## src/rtl/cnt10_key_ctrl_pkg.sv

```systemverilog
// Shared encodings for the cnt10 key controller: FSM states, key indices,
// and the fixed press-priority encoder.
package cnt10_key_ctrl_pkg;

    localparam int unsigned NKEY  = 4;
    localparam int unsigned TMR_W = 24;
    localparam int unsigned DB_W  = 20;

    typedef enum logic [2:0] {
        ST_IDLE     = 3'd0,
        ST_DEBOUNCE = 3'd1,
        ST_HOLD     = 3'd2,
        ST_REPEAT   = 3'd3,
        ST_RELEASE  = 3'd4
    } state_e;

    typedef logic [1:0] key_idx_t;

    localparam key_idx_t K_ADD1  = 2'd0;
    localparam key_idx_t K_ADD10 = 2'd1;
    localparam key_idx_t K_SUB1  = 2'd2;
    localparam key_idx_t K_SUB10 = 2'd3;

    // Same priority the counter applies: +1 > +10 > -1 > -10.
    function automatic key_idx_t key_prio(input logic [NKEY-1:0] keys);
        if (keys[K_ADD1])       return K_ADD1;
        else if (keys[K_ADD10]) return K_ADD10;
        else if (keys[K_SUB1])  return K_SUB1;
        else                    return K_SUB10;
    endfunction

endpackage

```

## src/rtl/cnt10_key_ctrl_key_sync.sv

```systemverilog
// Two-flop synchroniser for the raw active-low buttons; resets to released (1).
module cnt10_key_ctrl_key_sync
    import cnt10_key_ctrl_pkg::*;
(
    input  logic            RSTX,
    input  logic            CLK,
    input  logic [NKEY-1:0] keyx,
    output logic [NKEY-1:0] sync_q
);

    logic [NKEY-1:0] meta_q;
    logic [NKEY-1:0] meta_d;
    logic [NKEY-1:0] sync_d;

    always_comb begin
        meta_d = keyx;
        sync_d = meta_q;
    end

    always_ff @(posedge CLK or negedge RSTX) begin
        if (!RSTX) begin
            meta_q <= '1;
            sync_q <= '1;
        end else begin
            meta_q <= meta_d;
            sync_q <= sync_d;
        end
    end

endmodule

```

## src/rtl/cnt10_key_ctrl.sv

```systemverilog
// Debounce, arbitration and auto-repeat sequencing for the four counter keys;
// emits at most one registered one-cycle command pulse per clock.
module cnt10_key_ctrl
    import cnt10_key_ctrl_pkg::*;
#(
    parameter logic [19:0] DB_CYC  = 20'd500000,
    parameter logic [23:0] RPT_DLY = 24'd12500000,
    parameter logic [23:0] RPT_PER = 24'd2500000
) (
    input  logic            RSTX,
    input  logic            CLK,
    input  logic            EN,
    input  logic [NKEY-1:0] KEYX,
    output logic            ADD1,
    output logic            ADD10,
    output logic            SUB1,
    output logic            SUB10,
    output logic            BUSY
);

    localparam logic [TMR_W-1:0] DB_LAST  = TMR_W'(DB_CYC) - TMR_W'(1);
    localparam logic [TMR_W-1:0] DLY_LAST = RPT_DLY - TMR_W'(1);
    localparam logic [TMR_W-1:0] PER_LAST = RPT_PER - TMR_W'(1);

    logic [NKEY-1:0]  sync_q;
    logic [NKEY-1:0]  key_s;

    state_e           state_q, state_d;
    logic [TMR_W-1:0] timer_q, timer_d;
    key_idx_t         sel_q, sel_d;
    logic [NKEY-1:0]  cmd_q, cmd_d;
    logic             busy_q, busy_d;
    logic             fire;
    logic             sel_held;

    cnt10_key_ctrl_key_sync u_key_sync (
        .RSTX   (RSTX),
        .CLK    (CLK),
        .keyx   (KEYX),
        .sync_q (sync_q)
    );

    assign key_s    = ~sync_q;
    assign sel_held = key_s[sel_q];

    // Next-state, shared timer and pulse decode.
    always_comb begin
        state_d = state_q;
        timer_d = timer_q;
        sel_d   = sel_q;
        fire    = 1'b0;

        case (state_q)
            ST_IDLE: begin
                timer_d = '0;
                if (|key_s) begin
                    sel_d   = key_prio(key_s);
                    state_d = ST_DEBOUNCE;
                end
            end
            ST_DEBOUNCE: begin
                if (!sel_held) begin
                    state_d = ST_IDLE;
                    timer_d = '0;
                end else if (timer_q == DB_LAST) begin
                    fire    = 1'b1;
                    state_d = ST_HOLD;
                    timer_d = '0;
                end else begin
                    timer_d = timer_q + TMR_W'(1);
                end
            end
            ST_HOLD: begin
                fire = (timer_q == DLY_LAST);
                if (!sel_held) begin
                    state_d = ST_RELEASE;
                    timer_d = '0;
                end else if (fire) begin
                    state_d = ST_REPEAT;
                    timer_d = '0;
                end else begin
                    timer_d = timer_q + TMR_W'(1);
                end
            end
            ST_REPEAT: begin
                fire = (timer_q == PER_LAST);
                if (!sel_held) begin
                    state_d = ST_RELEASE;
                    timer_d = '0;
                end else if (fire) begin
                    timer_d = '0;
                end else begin
                    timer_d = timer_q + TMR_W'(1);
                end
            end
            ST_RELEASE: begin
                // Any press, even a bounce spike, restarts the quiet window.
                if (|key_s) begin
                    timer_d = '0;
                end else if (timer_q == DB_LAST) begin
                    state_d = ST_IDLE;
                    timer_d = '0;
                end else begin
                    timer_d = timer_q + TMR_W'(1);
                end
            end
            default: begin
                state_d = ST_IDLE;
                timer_d = '0;
            end
        endcase

        if (!EN) begin
            state_d = ST_IDLE;
            timer_d = '0;
            fire    = 1'b0;
        end

        cmd_d  = fire ? (NKEY'(1) << sel_q) : '0;
        busy_d = (state_d != ST_IDLE);
    end

    always_ff @(posedge CLK or negedge RSTX) begin
        if (!RSTX) begin
            state_q <= ST_IDLE;
            timer_q <= '0;
            sel_q   <= K_ADD1;
            cmd_q   <= '0;
            busy_q  <= 1'b0;
        end else begin
            state_q <= state_d;
            timer_q <= timer_d;
            sel_q   <= sel_d;
            cmd_q   <= cmd_d;
            busy_q  <= busy_d;
        end
    end

    assign ADD1  = cmd_q[K_ADD1];
    assign ADD10 = cmd_q[K_ADD10];
    assign SUB1  = cmd_q[K_SUB1];
    assign SUB10 = cmd_q[K_SUB10];
    assign BUSY  = busy_q;

endmodule

```

## config.mk

```make
export PLATFORM = asap7
export DESIGN_NAME = cnt10_key_ctrl
export DESIGN_NICKNAME = d
export VERILOG_FILES = /design/src/rtl/cnt10_key_ctrl_pkg.sv /design/src/rtl/cnt10_key_ctrl_key_sync.sv /design/src/rtl/cnt10_key_ctrl.sv
export SDC_FILE = /design/constraint.sdc
export NUM_CORES = 1
export LEC_CHECK = 0
export BUFFER_PORTS_ARGS = -buffer_cell BUFx3_ASAP7_75t_R
export CAP_MARGIN = 40
export CORE_MARGIN = 2
export CORE_UTILIZATION = 58
export CORNER = BC
export CTS_BUF_LIST = BUFx8_ASAP7_75t_R
export DETAILED_ROUTE_END_ITERATION = 12
export GPL_ROUTABILITY_DRIVEN = 0
export PLACE_DENSITY_LB_ADDON = 0.25
export SYNTH_ARGS = -nofsm -noshare
export SYNTH_HDL_FRONTEND = slang
export SYNTH_SLANG_ARGS = --single-unit
```

## constraint.sdc

```tcl
# times in ps, capacitances in fF
create_clock -name CLK -period 520 [get_ports CLK]
set_input_delay 0 -clock CLK [delete_from_list [all_inputs] [get_ports CLK]]
set_output_delay 0 -clock CLK [all_outputs]
set_load 1 [all_outputs]
```

# Yosys cells after proc, flatten, opt, wreduce, memory -nomap -nowiden
# Cells that the tools add are included.
[word_totals] regBits=42 wordCells=51 in_bits=7
[op_classes] n_addsub=1 eq_ne=7 n_bitwise=1 n_lt_le_gt_ge=1 shift=1 n_reduce_logical=4 mux=29
[op_table] op="$mux W24" n=8
[op_table] op="$pmux W24 S4" n=1
[op_table] op="$mux W3" n=9
[op_table] op="$add A24 B1 Y24 const B" n=1
[op_table] op="$eq A24 B19 Y1 const B" n=1
[op_table] op="$eq A24 B22 Y1 const B" n=1
[op_table] op="$eq A24 B24 Y1 const B" n=1
[op_table] op="$pmux W3 S5" n=1
[op_table] op="$eq A3 B2 Y1 const B" n=2
[op_table] op="$mux W1" n=5
[op_table] op="$mux W2" n=2
[op_table] op="$mux W4" n=1
[op_table] op="$not A4 Y4" n=1
[op_table] op="$reduce_or A4 Y1" n=1
[op_table] op="$shl A1 B2 Y4 const A" n=1
[op_table] op="$eq A3 B1 Y1 const B" n=1
[op_table] op="$eq A3 B3 Y1 const B" n=1
[op_table] op="$logic_not A3 Y1" n=1
[op_table] op="$lt A2 B3 Y1 const B" n=1
[op_table] op="$pmux W1 S3" n=1
[op_table] op="$reduce_bool A3 Y1" n=1
[op_table] op="$bmux W1 S2" n=1
[op_table] op="$reduce_and A2 Y1" n=1

# Depth between registers and ports, before layout
# Gate-level depths: netlist of run 1.
[logic_depth] depth_word=7 mapped_depth=8 depth_no_buf=6

# Modules after synthesis
# Synthesis of run 1 repeated with hierarchy kept, for this count alone.
[unflattened] cells_unflattened=216 hier_area_um2=31.784
[by_module_without_submodules] module="cnt10_key_ctrl" cells_each=199 area_each_um2=28.125 instances=1
[by_module_without_submodules] module="cnt10_key_ctrl_key_sync" cells_each=17 area_each_um2=3.660 instances=1

# Worst setup path after synthesis of run 1
# OpenSTA, ideal clock, no wires.
[synth_timing] path_type="register to register" start="register timer_q[0]" end="register timer_q[23]" path_slack_ps=261.1 period_less_slack_ps=258.9 t_required_ps=505.5 path_stages_with_launch=9 arrival_ps=244.4 cell_sequence="DFFASRHQNx1 -> OR5x1 -> BUFx6f -> OR3x1 -> BUFx6f -> OR3x2 -> OR4x1 -> XOR2x2 -> AND2x4"
[synth_between] elab_chain_cells=5
[synth_rtl] item="from (decl)" line="cnt10_key_ctrl.sv:29" rtl="logic [TMR_W-1:0] timer_q, timer_d;"
[synth_rtl] item="from (signal assigned)" line="cnt10_key_ctrl.sv:132" rtl="timer_q <= timer_d;"
[synth_rtl] item="$add A24 B1 Y24, or another cell as far along"
[synth_rtl] item="$mux W24, on equally long branches (2 in a row)"
[synth_rtl] item="$pmux W24 S4 *" line="cnt10_key_ctrl.sv:53" rtl="case (state_q)"
[synth_rtl] item="$mux W24 *" line="cnt10_key_ctrl.sv:113" rtl="if (!EN) begin"
[synth_rtl] item="net timer_d[23]" line="cnt10_key_ctrl.sv:29"
# Mark *: on every way through the listed nets, which the timed path passes. The rest lies on a longest branch.
# A chain may end at the register's enable or synchronous reset.

# Worst setup path in the final report of run 1
# Same ends and word-level chain as after synthesis.

==> impl_metrics.json, run 1 <==
{
  "die_height_um": 11.36,
  "wl_per_cell_um": 1.530,
  "synth.cell_area_sq_um": 31.38,
  "status": "finished, final reports clean",
  "maxCapViolCount": 0,
  "ys_types": 32,
  "setup_viol": 0,
  "first_global_vias": 1953,
  "dr.first_iter.drc_count": 67,
  "via_per_inst": 6.284,
  "route.m3.wl_um": 267,
  "ir_drop_v": 0.001560,
  "num_vias": 2099,
  "finalHoldViolations": 0,
  "avgSynthCellArea_sq_um": 0.1523,
  "cts.path.max_buffers": 2,
  "yosysWarningCount": 1,
  "finalPower_w": 0.0002060,
  "final_cell_mix": "42 x DFFASRHQNx1, 42 x TIEHIx1, 24 x NAND2x1, 24 x AND3x1, 23 x INVx1",
  "postCtsSetupRepairBufs": 0,
  "drv_slew": 0,
  "routed_wl_um": 511,
  "ctsHoldBuffers": 22,
  "worst_pin_slew_ps": 110.0,
  "top_layer": "M5",
  "reg2reg_depth": 6,
  "antennaDiodeCount": 0,
  "hold_path.class": "input port to register",
  "min_period_over_period_pct": 55.53,
  "rsz0062_at_grt": "false",
  "wl_m4_um": 45,
  "ys_seq_area_share_pct": 50.74,
  "clock_latency_ps": 37,
  "area_delta_synth_final_pct": 20.35,
  "core_sq_um": 51.18,
  "finalClockSkew_ps": 2.286,
  "numClockSinks": 42,
  "m2_length_um": 186,
  "numCtsBuffers": 5,
  "synth_compound_area_share_pct": 9.619,
  "synthAdderAreaFrac_pct": 0,
  "grt_max_degree": 35,
  "netlist_instances": 206,
  "cts_max_level": 2,
  "fill_cells": 254,
  "synth_comb_area_leader": "simple AND/OR/NAND/NOR gates",
  "pin_count": 12,
  "drive_above_1_share_pct": 26.60,
  "end_kind": "register",
  "path_max_fanout": 10,
  "grt_first_pass_wirelength_um": 860,
  "root_buffer": "BUFx8",
  "hold_path_depth": 3,
  "cp_data_arrival_time_ps": 312,
  "start_util_pct": 61.31,
  "grt-ovfl-total": 0,
  "path_class": "register to register",
  "cp.required_ps": 543,
  "synth-simple-area-share_pct": 32.30,
  "powerDensity_nw_per_um2": 5456,
  "fin_crit_ps": 288.8,
  "max_freq_mhz": 3463,
  "cts_resized": 0,
  "dp_hpwl_um": 352.5,
  "ys_ff_latch": 42,
  "path_clk_slew_ps": 13,
  "io_buffers": 11,
  "nets": 288,
  "firstDrtPassIters": 3,
  "die-area_sq_um": 128.9,
  "synth-xor-area-share_pct": 2.045,
  "grtUsageTotal_pct": 5.139,
  "fp.dieW_um": 11.36,
  "maxSlewHeadroom_pct": 65.63,
  "tritoncts": "built",
  "core.rowCount": 26,
  "fin_tns_setup_ps": 0,
  "start_kind": "register",
  "final_antenna_net_count": 0,
  "post-route-drc-count": 0,
  "leakagePower_nw": 17.12
}
-- synthesized netlist by cell type --
cell         instances  area share, %
XOR2x2               3            1.5
BUFx6f               2           0.93
NOR2x1               4            1.1
XNOR2x2              1           0.51
AO221x1              2           0.93
OA21x2               1           0.33
AOI22x1              1           0.46
OR4x1                6            2.0
BUFx2                2           0.46
AO21x1               4            1.1
NOR3x1               4            2.0
AND4x1               2           0.65
NAND2x1             24            6.7
AND3x1              24            6.7
OR3x4                4            1.7
OR2x2                6            1.7
AND2x4               1           0.46
AND2x2               7            2.0
OR3x1               12            3.3
OR3x2                1           0.33
BUFx3                2           0.56
AO211x2              1           0.74
OR5x1                6            2.2
AOI21x1              3            1.1
AO22x2               1           0.46
OAI21x1              7            2.6
DFFASRHQNx1         42             51
OR2x4                3            1.1
OA211x2              5            1.9
TIEHIx1              1           0.14
AND5x1               1           0.37
INVx1               23            3.2
-- flip-flops by register name, indices dropped and copies added, names as in the netlist --
name,count
timer_q,24
cmd_q,4
u_key_sync.meta_q,4
u_key_sync.sync_q,4
state_q,3
sel_q,2
BUSY,1
-- logic make-up (layout without fill, tap and decap cells) --
| kind of cell | count (synthesis) | after routing |
|---|---|---|
| AND/OR/NAND/NOR | 105 | 105 |
| AO/OA/AOI/OAI | 25 | 25 |
| other | 1 | 42 |
| XOR/XNOR | 4 | 4 |
| buffers and inverters | 29 | 64 |
| flip-flops | 42 | 42 |
-- worst max-delay path, cell delays in order (launching register included) --
cell         delay (ps)
DFFASRHQNx1          54
OR5x1                56
OR3x1                47
OR3x2                42
OR4x1                32
XOR2x2               27
AND2x4               13
-- through the flow --
| step | hold slack [ps] | std cells | area, sq um | util, % | setup slack, ps |
|---|---|---|---|---|---|
| 2_1_floorplan | -25.79 | 247 | 33.17 | - | 261.1 |
| 3_3_place_gp | 0.2241 | 304 | 35.04 | 68.46 | 240.4 |
| 3_5_place_dp | 0.2557 | 304 | 35.04 | 68.46 | 237.7 |
| 4_1_cts | 1.965 | 334 | 37.76 | 73.79 | 234.7 |
| 5_1_grt | 2.520 | 334 | 37.76 | 73.79 | 226.9 |
| 6_report | 2.476 | 334 | 37.76 | 73.79 | 231.2 |
-- per-layer routing --
layer  global-route usage, %  vias up
M6                         0        0
M5                     1.369        0
M1                         -      814
M7                         0        -
M3                     11.09      105
M4                     1.839       12
M2                     10.58     1168
-- cell type report --
class	instances	area, sq um	share of cell area (%)
flip-flops and latches	42	15.92	42.16
multi-input cells	134	13.79	36.53
repair buffers	33	2.566	6.795
tie cells	42	1.837	4.865
well taps	52	1.516	4.015
inverters	23	1.006	2.664
clock buffers	5	0.8748	2.317
clock inverters	3	0.2479	0.6564
-- final timing paths --
| check | start | to | slack, ps |
|---|---|---|---|
| worst min register to register | u_key_sync.meta_q[3] | u_key_sync.sync_q[3] | 32 |
| max in group asynchronous | RSTX | timer_q[23] | 469 |
| min in group asynchronous | RSTX | u_key_sync.sync_q[1] | 13 |
| worst min-delay path | EN | state_q[0] | 2 |
| worst max-delay path | timer_q[0] | timer_q[23] | 231 |
| worst max register to register | timer_q[0] | timer_q[23] | 231 |
-- power breakdown --
part           internal [W]  total [W]  leakage [nW]  switching (W)
Clock             0.0000471  0.0000914         0.940      0.0000442
Sequential        0.0000789  0.0000843          4.38     0.00000532
Combinational     0.0000135  0.0000304          11.8      0.0000169
(Power assumes the default switching activity.)
==> inputs of run 2 (changes only) <==
==> constraint.sdc (replaced) <==
# times in ps, capacitances in fF
create_clock -name CLK -period 300 [get_ports CLK]
set_input_delay 0 -clock CLK [delete_from_list [all_inputs] [get_ports CLK]]
set_output_delay 0 -clock CLK [all_outputs]
set_load 1 [all_outputs]
==> run 2 against run 1 <==
Clock skew is 0.29 ps lower. Flip-flop and latch count unchanged. Wire length shrank 1.6%. Maximum frequency is 6.8% higher. Worst setup slack got worse by 200 ps. Clock power is 73% higher. Via count increased by 0.67%. Largest power group unchanged.
==> impl_metrics.json, run 2 (synthesized netlist as in run 1, its figures left out) <==
{
  "setup_viol": 0,
  "end_kind": "register",
  "cp.required_ps": 332,
  "ir_drop_v": 0.002566,
  "maxCapViolCount": 0,
  "final_cell_mix": "42 x DFFASRHQNx1, 42 x TIEHIx1, 24 x NAND2x1, 24 x AND3x1, 23 x INVx1",
  "drive_above_1_share_pct": 27.37,
  "ff2ff_setup_slack_ps": 30,
  "powerDensity_nw_per_um2": 9393,
  "cts_max_level": 2,
  "finalPower_w": 0.0003571,
  "worst_pin_slew_ps": 105.5,
  "first_global_vias": 1917,
  "top_usage_layer": "M2",
  "nets": 291,
  "core.rowCount": 26,
  "pin_count": 12,
  "area_delta_synth_final_pct": 21.19,
  "grt_first_pass_wirelength_um": 846,
  "hold_path.class": "input port to register",
  "finalHoldViolations": 0,
  "final_antenna_net_count": 0,
  "root_buffer": "BUFx8",
  "reg2reg_depth": 5,
  "path_clk_slew_ps": 13,
  "grt-ovfl-total": 0,
  "path_max_fanout": 19,
  "dp_hpwl_um": 355.7,
  "fp.dieW_um": 11.36,
  "min_period_over_period_pct": 90.11,
  "cp_data_arrival_time_ps": 302,
  "rsz0062_at_grt": "false",
  "post-route-drc-count": 0,
  "drv_slew": 0,
  "grt_use_m3_pct": 10.34,
  "r2r-start": "timer_q[0]",
  "via_per_inst": 6.270,
  "finalClockSkew_ps": 1.998,
  "io_buffers": 11,
  "grt_util_m2_pct": 10.85,
  "cp-endpoint": "timer_q[13]",
  "wl_per_cell_um": 1.493,
  "tritoncts": "built",
  "largest-register": "timer_q",
  "max_freq_mhz": 3699,
  "fin_tns_setup_ps": 0,
  "grtUsagem4_pct": 1.839,
  "routed_wl_um": 503,
  "start_kind": "register",
  "largest_register_ffs": 24,
  "startpoint": "timer_q[0]",
  "antennaDiodeCount": 0,
  "numCtsBuffers": 5,
  "clock_latency_ps": 37,
  "core_sq_um": 51.18,
  "die-area_sq_um": 128.9,
  "grtUsageTotal_pct": 5.052,
  "num_vias": 2113,
  "dr.first_iter.drc_count": 37,
  "status": "finished, final reports clean",
  "die_height_um": 11.36,
  "start_util_pct": 61.31,
  "maxSlewHeadroom_pct": 67.05,
  "fin_crit_ps": 270.3,
  "firstDrtPassIters": 3,
  "grt_max_degree": 35,
  "cts.path.max_buffers": 2,
  "numClockSinks": 42,
  "path_class": "register to register",
  "reg2reg_to": "timer_q[13]",
  "leakagePower_nw": 17.53
}
run 2: how the worst min path moves through the flow:
stage | startpoint | end | slack [ps] | cells after the start
6_report | EN | state_q[0] | 3 | 3
5_1_grt | EN | state_q[0] | 1 | 3
4_1_cts | EN | state_q[0] | 2 | 3
3_5_place_dp | KEYX[3] | u_key_sync.meta_q[3] | 0.3 | 1
3_3_place_gp | KEYX[0] | u_key_sync.meta_q[0] | 0.2 | 1
2_1_floorplan | RSTX | u_key_sync.meta_q[0] | -26 | 0
run 2: through the flow:
stage / utilization [%] / area (sq um) / hold WS (ps) / setup WS [ps] / instances
CTS: 74.30 / 38.02 / 1.976 / 33.89 / 337
global route: 74.30 / 38.02 / 1.263 / 25.19 / 337
floorplan: - / 33.17 / -25.79 / 41.08 / 247
global placement: 68.97 / 35.30 / 0.2067 / 39.13 / 307
detailed placement: 68.97 / 35.30 / 0.2680 / 35.42 / 307
finish: 74.30 / 38.02 / 3.076 / 29.66 / 337
run 2: timing repair:
| action | in CTS | in global routing |
|---|---|---|
| setup buffers | 0 | 0 |
| endpoints found under the hold margin | 49 | 0 |
| gates resized for setup | 0 | 0 |
| hold buffers | 22 | 0 |
run 2: layout make-up:
| cell class | count | area, sq um |
|---|---|---|
| sequential | 42 | 15.92 |
| multi-input combinational | 134 | 13.79 |
| fill | 259 | 13.15 |
| timing repair buffer | 36 | 2.829 |
| tie | 42 | 1.837 |
| tap | 52 | 1.516 |
| inverter | 23 | 1.006 |
| clock buffer | 5 | 0.8748 |
| clock inverter | 3 | 0.2479 |
run 2: critical path, cell delays in order, from the launching register on:
cell	delay, ps
DFFASRHQNx1	54
OR5x1	55
OR5x1	46
OR3x1	27
AO22x2	36
OA211x2	40
run 2: metal layers:
metal / routed length [um] / up-vias
M2: 179 / 1165
M4: 54 / 13
M5: 12 / 0
M3: 256 / 115
M1: - / 820
M6: 0 / 0
M7: 0 / -
run 2: power by group:
part           internal (W)  switching [W]  total (W)
Sequential         0.000137     0.00000929   0.000146
Combinational     0.0000237      0.0000294  0.0000532
Clock             0.0000814      0.0000764   0.000158
==> inputs of run 3 (changes only) <==
--- a/config.mk
+++ b/config.mk
@@ -5,6 +5,7 @@
 export SDC_FILE = /design/constraint.sdc
 export NUM_CORES = 1
 export LEC_CHECK = 0
+export ABC_AREA = 1
 export BUFFER_PORTS_ARGS = -buffer_cell BUFx3_ASAP7_75t_R
 export CAP_MARGIN = 40
 export CORE_MARGIN = 2
==> run 3 against run 2 <==
First-iteration DRC count grew 16%. Clock power shrank 5%. Synthesized cell count grew 40%. Sequential share of layout area shrank 7.5 points. Worst setup slack gained 30 ps. Wire length grew 20%. Total power shrank 5.9%. Maximum frequency grew 13%. Die area grew 17%. Non-clock buffer count is the same. Largest power group unchanged.
==> impl_metrics.json, run 3 <==
{
  "drive_above_1_share_pct": 26.76,
  "final_cell_mix": "50 x INVx1, 50 x NAND2x1, 42 x DFFASRHQNx1, 42 x TIEHIx1, 40 x NOR2x1",
  "power.switching_w": 0.0001066,
  "netlist_instances": 289,
  "fp.dieW_um": 12.27,
  "pin_count": 12,
  "dr.first_iter.drc_count": 43,
  "tritoncts": "built",
  "ir_drop_v": 0.002926,
  "synth_flop_cell": "DFFASRHQNx1",
  "worstPathCellList": "INVx4 -> NAND2x1 -> AOI21x1 -> NOR2x2 -> AND2x4 -> NAND2x2 -> NAND2x1 -> OAI21x1 -> BUFx3 -> NOR2x1",
  "min_period_over_period_pct": 79.97,
  "path_clk_slew_ps": 13,
  "fin_hold_ws_ps": 2.262,
  "yosysWarningCount": 1,
  "synth_top_cell_by_area": "DFFASRHQNx1",
  "dp_hpwl_um": 454.5,
  "stdcell_area_sq_um": 46.31,
  "maxCapViolCount": 0,
  "ctsHoldBuffers": 23,
  "comb_power_share_pct": 14.2,
  "antennaDiodeCount": 0,
  "cp_slowest_cell": "DFFASRHQNx1",
  "hold_path_depth": 5,
  "wl_per_cell_um": 1.409,
  "ys_types": 27,
  "cp_data_arrival_time_ps": 270,
  "avgSynthCellArea_sq_um": 0.1372,
  "setup_viol": 0,
  "reg2reg_depth": 10,
  "core_sq_um": 66.48,
  "num_vias": 2396,
  "drv_slew": 0,
  "fill_cells": 363,
  "routed_wl_um": 606,
  "core.rowCount": 30,
  "powerDensity_nw_per_um2": 7256,
  "path_class": "register to register",
  "path_common_cell": "NAND2x1",
  "clock_latency_ps": 37,
  "r2r-start": "sel_q[0]",
  "grtUsageTotal_pct": 5.233,
  "cts_resized": 0,
  "finalHoldViolations": 0,
  "yosys-top-cells-area": "DFFASRHQNx1 40%, NAND2x1 11%, NOR2x1 8.8%, NOR2x2 7.7%, INVx1 5.3%",
  "cts_max_level": 2,
  "grt_first_pass_wirelength_mm": 1.044,
  "finalClockSkew_ps": 2.029,
  "via_per_inst": 5.572,
  "async_flop_share_pct": 100.0,
  "max_freq_mhz": 4168,
  "firstDrtPassIters": 3,
  "die_height_um": 12.27,
  "ys_seq_area_share_pct": 40.15,
  "status": "finished, final reports clean",
  "rsz0062_at_grt": "false",
  "numClockSinks": 42,
  "hold_path.class": "input port to register",
  "crit_family": "simple AND/OR/NAND/NOR gates",
  "path_max_fanout": 12,
  "synth_top_area_share_pct": 40.15,
  "fin_crit_ps": 239.9,
  "grt-ovfl-total": 0,
  "first_global_vias": 2269,
  "finalCoreUtilization_pct": 69.65,
  "grt_max_degree": 35,
  "cp.required_ps": 330,
  "start_util_pct": 59.65,
  "post-route-drc-count": 0,
  "reg2reg_to": "timer_q[16]",
  "synth.cell_area_sq_um": 39.66,
  "maxSlewHeadroom_pct": 66.58,
  "pwr-share-clk_pct": 44.7,
  "io_buffers": 11,
  "worst_pin_slew_ps": 106.9,
  "largest_register_ffs": 24,
  "whs_endpoint": "BUSY",
  "leakagePower_nw": 21.75,
  "critPathBufInv": 2,
  "intPower_w": 0.0002294,
  "ff2ff_setup_slack_ps": 60,
  "cts.path.max_buffers": 2,
  "postCtsSetupRepairBufs": 0,
  "root_buffer": "BUFx8",
  "die-area_sq_um": 150.5,
  "max_stage_delay_ps": 64,
  "start_kind": "register",
  "place_area_sq_um": 43.59,
  "end_kind": "register",
  "ys_ff_latch": 42,
  "seqPwrFrac_pct": 41.0,
  "numCtsBuffers": 5,
  "min_from": "EN",
  "fin_tns_setup_ps": 0,
  "final_antenna_net_count": 0,
  "synth.most_common_cell": "NAND2x1",
  "nets": 376,
  "ys_top_cells_by_count": "50 x NAND2x1, 48 x INVx1, 42 x DFFASRHQNx1",
  "largest-register": "timer_q",
  "swShare_pct": 31.74,
  "area_delta_synth_final_pct": 16.76
}
==> run 3: changes by cell type in the layout (fill, tap and decap cells not counted), moves of 4 or more <==
cell | previous run | this run
AND3x1 | 24 | 9
INVx1 | 23 | 50
NAND2x1 | 24 | 50
NAND3x1 | 0 | 6
NOR2x1 | 4 | 40
NOR2x2 | 0 | 21
OR3x1 | 12 | 2
OR3x4 | 4 | 0
OR5x1 | 6 | 0
XOR2x2 | 3 | 13
==> run 3: routing by layer <==
metal | routed length, um | vias to the layer above | global-route usage [%]
M2 | 228 | 1314 | 11.33
M6 | 0 | 0 | 0
M3 | 323 | 82 | 11.33
M1 | - | 988 | -
M4 | 41 | 12 | 1.269
M5 | 14 | 0 | 1.328
M7 | 0 | - | 0
==> run 3: cells by family (layout without fill, tap and decap cells) <==
kind of cell / after synthesis / count (layout) / share of synthesized area, %
DFF: 42 / 42 / 40.15
other: 1 / 42 / 0.1103
buffers and inverters: 53 / 93 / 7.390
AOI/OAI and AO/OA: 25 / 25 / 6.765
xor gates and xnor gates: 17 / 17 / 6.875
and+or+nand+nor: 151 / 151 / 38.71
==> run 3: worst register-to-register path: stages (launching register included) <==
cell and delay, ps:
DFFASRHQNx1 64, INVx4 15, NAND2x1 9, AOI21x1 24, NOR2x2 17, AND2x4 19
NAND2x2 9, NAND2x1 8, OAI21x1 11, BUFx3 33, NOR2x1 26
==> run 3: how the worst max path moves through the flow <==
stage / depth (start not counted) / start / to
2_1_floorplan: 11 / timer_q[18] / timer_q[10]
3_3_place_gp: 11 / timer_q[18] / timer_q[13]
3_5_place_dp: 11 / timer_q[18] / timer_q[0]
4_1_cts: 11 / timer_q[18] / timer_q[0]
5_1_grt: 11 / timer_q[18] / timer_q[14]
6_report: 10 / sel_q[0] / timer_q[16]
==> run 3: cell type report <==
type / count / area [sq um] / share of cell area [%]
clock buffer: 5 / 0.8748 / 1.889
tap: 60 / 1.750 / 3.778
inverter: 49 / 2.187 / 4.723
clock inverter: 3 / 0.1604 / 0.3463
sequential: 42 / 15.92 / 34.38
multi-input combinational: 193 / 20.76 / 44.84
tie: 42 / 1.837 / 3.967
timing repair buffer: 36 / 2.814 / 6.077
==> run 3: power groups by stage <==
stage               Clock, W  Sequential (W)  Combinational [W]
floorplan                  0        0.000139          0.0000357
global placement           0        0.000141          0.0000405
detailed placement         0        0.000141          0.0000406
CTS                 0.000151        0.000138          0.0000474
global route        0.000158        0.000138          0.0000503
finish              0.000150        0.000138          0.0000478
==> run 3: stage by stage <==
step / total power [W] / instances / setup WS [ps]
floorplan: 0.0001746 / 330 / 81.18
global placement: 0.0001813 / 399 / 65.82
detailed placement: 0.0001816 / 399 / 67.05
CTS: 0.0003363 / 430 / 64.42
global route: 0.0003465 / 430 / 52.66
finish: 0.0003360 / 430 / 60.08
